[src/rtl/fetch_decode_stage.sv]
// Fetch stage and IF/ID pipeline register: owns the fetch PC, runs a
// single-outstanding instruction-memory handshake, parks words under stall and applies redirects.
module fetch_decode_stage #(
  parameter logic [31:0] RESET_PC  = 32'h00000000,
  parameter logic [31:0] NOP_INSTR = 32'h00000013
) (
  input  logic        clk,
  input  logic        rst,
  output logic        imem_req,
  output logic [31:0] imem_addr,
  input  logic        imem_ack,
  input  logic [31:0] imem_rdata,
  input  logic        stall_d,
  input  logic        flush_d,
  input  logic        redirect,
  input  logic [31:0] redirect_pc,
  output logic [31:0] instr_d,
  output logic [24:0] imm_field_d,
  output logic [31:0] pc_d,
  output logic [31:0] pc_plus4_d,
  output logic        valid_d
);

  typedef enum logic [1:0] {REQ, HOLD, DISCARD} state_t;

  state_t      state, state_next;
  logic        running;
  logic [31:0] pc_f, pc_f_next;
  logic [31:0] disc_addr, disc_addr_next;
  logic [31:0] hold_instr, hold_pc;
  logic        hold_load;
  logic [31:0] instr_next, pc_d_next;
  logic        valid_next;
  logic        fire;
  logic [31:0] target;

  // running keeps the request low until the first edge after reset release
  assign imem_req    = running && (state != HOLD);
  assign imem_addr   = (state == DISCARD) ? disc_addr : pc_f;
  assign fire        = imem_req && imem_ack;
  assign target      = {redirect_pc[31:2], 2'b00};
  assign imm_field_d = instr_d[31:7];
  assign pc_plus4_d  = pc_d + 32'd4;

  always_comb begin
    state_next     = state;
    pc_f_next      = pc_f;
    disc_addr_next = disc_addr;
    hold_load      = 1'b0;
    instr_next     = instr_d;
    pc_d_next      = pc_d;
    valid_next     = valid_d;

    case (state)
      REQ: begin
        if (redirect) begin
          pc_f_next = target;
          if (!fire) begin
            state_next     = DISCARD;
            disc_addr_next = pc_f;
          end
        end else if (fire) begin
          pc_f_next = pc_f + 32'd4;
          if (stall_d) begin
            hold_load  = 1'b1;
            state_next = HOLD;
          end
        end
      end
      HOLD: begin
        if (redirect) begin
          pc_f_next  = target;
          state_next = REQ;
        end else if (flush_d || !stall_d) begin
          state_next = REQ;
        end
      end
      DISCARD: begin
        if (redirect) pc_f_next = target;
        if (fire) state_next = REQ;
      end
      default: state_next = REQ;
    endcase

    // IF/ID priority: flush, then stall, then a real load; otherwise a bubble
    if (flush_d) begin
      instr_next = NOP_INSTR;
      valid_next = 1'b0;
    end else if (stall_d) begin
      instr_next = instr_d;
    end else if (state == REQ && fire && !redirect) begin
      instr_next = imem_rdata;
      pc_d_next  = pc_f;
      valid_next = 1'b1;
    end else if (state == HOLD && !redirect) begin
      instr_next = hold_instr;
      pc_d_next  = hold_pc;
      valid_next = 1'b1;
    end else begin
      instr_next = NOP_INSTR;
      valid_next = 1'b0;
    end
  end

  always_ff @(posedge clk or negedge rst) begin
    if (!rst) begin
      state      <= REQ;
      running    <= 1'b0;
      pc_f       <= RESET_PC;
      disc_addr  <= RESET_PC;
      hold_instr <= NOP_INSTR;
      hold_pc    <= 32'h0;
      instr_d    <= NOP_INSTR;
      pc_d       <= 32'h0;
      valid_d    <= 1'b0;
    end else begin
      state     <= state_next;
      running   <= 1'b1;
      pc_f      <= pc_f_next;
      disc_addr <= disc_addr_next;
      if (hold_load) begin
        hold_instr <= imem_rdata;
        hold_pc    <= pc_f;
      end
      instr_d <= instr_next;
      pc_d    <= pc_d_next;
      valid_d <= valid_next;
    end
  end

endmodule

[config.mk]
export PLATFORM = ihp-sg13g2
export DESIGN_NAME = fetch_decode_stage
export DESIGN_NICKNAME = d
export VERILOG_FILES = /design/src/rtl/fetch_decode_stage.sv
export SDC_FILE = /design/constraint.sdc
export NUM_CORES = 1
export LEC_CHECK = 0
export ABC_AREA = 1
export BUFFER_PORTS_ARGS = -buffer_cell sg13g2_buf_2
export CORE_MARGIN = 20
export CORE_UTILIZATION = 40
export CTS_CLUSTER_SIZE = 8
export DETAILED_ROUTE_END_ITERATION = 8
export PLACE_DENSITY = 0.73
export SLEW_MARGIN = 20
export SYNTH_ARGS = -nofsm -noshare
export SYNTH_HDL_FRONTEND = slang
export SYNTH_SLANG_ARGS = --single-unit
[constraint.sdc]
create_clock -name clk -period 2.8 [get_ports clk]
set_input_delay 0.14 -clock clk [delete_from_list [all_inputs] [get_ports clk]]
set_output_delay 0.14 -clock clk [all_outputs]
set_load 0.05 [all_outputs]
==> summary.txt <==
Outcome = finished with violations
Failing checks = fanout limit
Clock Sinks = 188
Synth area leaders = dfrbpq_1 (55%), o21ai_1 (11%), nand2_1 (8.8%)
Critical Path Fanout Max = 4
Routability congestion estimate = 0.5195
Hold Path Class = primary input to flip-flop
Largest net degree at the start of global routing = 17
WL Metal4 = 323 um
Congestion Overflow GR = 0
PD cells = 531.7 nW/um2
Post-synthesis cell type count = 31
Placed insts = 1264
Post-route DRC = 0
Filler cells = 2213
Seq pwr share = 0.472
Register area share after synthesis = 0.5542
Tapcells = 0
Crit share post-route = 0.9608
GRT Overall Usage = 0.08233
Area of the multi-input gates = 6403 um2
Max VDD drop = 7.252 mV
Post-detailed-placement half-perimeter wirelength = 29010 um
Root Buffer = buf_8
Number of global-route vias before repair = 8286
CP max stage delay = 200 ps
Synth warn = 1
Proportion of layout cells with a drive suffix above 1 = 0.2191
Gate power share = 0.304
Row cnt = 53
CTS tree = built
Worst setup SP type = flip-flop
First-pass GRT wire length = 56740 um
Slowest-stage cell, CP = dfrbpq_2
Post-Syn Instances = 1019
CP required = 2660 ps
Drt via density = 5.770
Critical path class = flip-flop to output port
Antenna Cells = 0
Switch share = 0.3178
Most common cell after layout, fill and taps aside = buf_2
Final min period = 2690 ps
Detailed Route WL = 37640 um
CP endpoint kind = output port
Antenna Violating Nets Remaining = 0
TritonCTS Buffers = 49
Initial Util = 0.4076
Later-pin clock latency in the skew report = 380 ps
Initial antenna violation count = 0
Layout Area Growth over Synthesis = 28.78%
Finished Layout Cells = 1392
Worst slew pin tran = 312.7 ps
Fin nets = 1459
Vias = 8032
Storage element area = 9215 um2
Die ar. = 59460 um2
Final Max Slew Viols = 0
WL Metal2 = 19170 um
Post-synth top area share = 0.5542
Final setup viols = 0
Setup TNS = 0 ps
Post-Syn Area = 16620 um2
Clk buf depth = 3
Fmax = 371.7 MHz
First-pass DRT Iterations = 4
Chip Width = 243.8 um
Metal3 wire len = 18150 um
Max-cap viol count = 0
IO Count = 225
Post-Syn Area per Cell = 16.31 um2
Post-DR wirelength/cell = 27.04 um
Most frequent cells in the layout = buf_2 (214), o21ai_1 (200), nand2_1 (194)
Synthesis-stage register bit count = 188
H-tree level count = 5
Internal = 7.761 mW
Die H = 243.8 um
Clock slew at reported path FFs = 30 ps
PortBufs = 216
Psw = 3.617 mW
DRT iter0 DRCs = 361
Core Area = 40770 um2
Clock power frac = 0.224
Max-fanout violation count = 1
Worst slew margin = 0.8753
Final setup skew = 11.05 ps
Yosys top cell by area = dfrbpq_1
Critical path data arrival time = 2550 ps
RSZ-0062 raised after global routing = yes
Pleak = 1371 nW
Fin. Hold Viols = 0
synth_stat cells (all sizes together):
library cell,instances
nand2,207
nor2,50
dfrbpq,188
nand3b,1
nand3,9
xor2,12
nor4,1
and3,1
a21oi,54
inv,57
a22oi,38
xnor2,24
nand4,8
buf,97
mux2,29
tiehi,1
nor3,7
a221oi,1
tielo,1
a21o,13
nand2b,7
and2,1
o21ai,200
nor2b,12
timing repair:
action                                 4_1_cts  5_1_grt
endpoints found under the hold margin       75        1
pin swaps                                    2        4
setup buffers                               12       14
setup endpoints to repair                    9        7
gates resized for setup                     11        8
hold buffers                                47        1
registers in the layout, indices dropped and copies added, names as in the netlist:
signal and count:
running 1, state 2, hold_pc 30, pc_f 30
pc_d 30, valid_d 1, disc_addr 30, instr_d 32
hold_instr 32
power by group through the flow:
stage	Sequential, mW	Combinational, mW	Clock (mW)
after floorplan	5.58	2.06	0
after global placement	5.37	3.34	0
after detailed placement	5.40	3.37	0
after CTS	5.37	3.45	2.56
after global routing	5.45	3.73	2.68
final	5.37	3.46	2.55
layout make-up:
type	instances	share of cell area
tie cells	7	0.002374
repair buffers	411	0.1816
multi-input cells	675	0.2992
flip-flops and latches	188	0.4306
inverters	57	0.01467
clock inverters	4	0.001017
clock buffers	50	0.07062
routing by layer:
| metal | share of wire | vias up | global-route usage |
|---|---|---|---|
| Metal1 | - | 4284 | - |
| Metal2 | 0.51 | 3665 | 0.1922 |
| Metal5 | 0 | - | 0 |
| Metal4 | 0.0086 | 0 | 0 |
| Metal3 | 0.48 | 83 | 0.1419 |
worst max-delay path, delay by kind of cell (launching register included):
family        cells  cell delay, ps
buf+inv           4             420
xor+xnor          1             140
simple gates     20            1410
flops             1             200
cell families (layout without fill, tap and decap cells):
logic type / count (synthesis) / in the layout / synth area share
xor gates and xnor gates: 36 / 36 / 0.03144
other: 2 / 7 / 0.0008734
and+or+nand+nor: 304 / 304 / 0.1456
muxes: 29 / 29 / 0.03166
AOI/OAI and AO/OA: 306 / 306 / 0.1743
DFF: 188 / 188 / 0.5542
buffers and inverters: 154 / 522 / 0.06190
through the flow:
stage / power (mW) / hold WS (ps) / setup slack, ps / utilization / cell area (um2)
detailed placement: 8.767 / 281.1 / -9.762 / 0.4609 / 18790
global placement: 8.705 / 278.0 / 146.7 / 0.4609 / 18790
global route: 11.86 / 7.515 / -109.1 / 0.5249 / 21400
CTS: 11.38 / 2.967 / 5.501 / 0.5207 / 21230
finish: 11.38 / 27.36 / 109.9 / 0.5249 / 21400
floorplan: 7.643 / 221.5 / 11.76 / - / 16660
final timing paths:
path / slack (ps) / to / cells after the start / start
max: 110 / pc_plus4_d[27] / 25 / pc_d[3]$_DFFE_PN0P_
max reg2reg: 260 / pc_f[28]$_DFFE_PN0P_ / 14 / pc_f[4]$_DFFE_PN0P_
min reg2reg: 290 / disc_addr[22]$_DFFE_PN0P_ / 2 / disc_addr[22]$_DFFE_PN0P_
max in group asynchronous: 2000 / pc_d[23]$_DFFE_PN0P_ / 4 / rst
min: 30 / pc_f[7]$_DFFE_PN0P_ / 3 / redirect_pc[7]
min in group asynchronous: 190 / hold_pc[10]$_DFFE_PN0P_ / 2 / rst
Power figures use the tool's default switching activity.
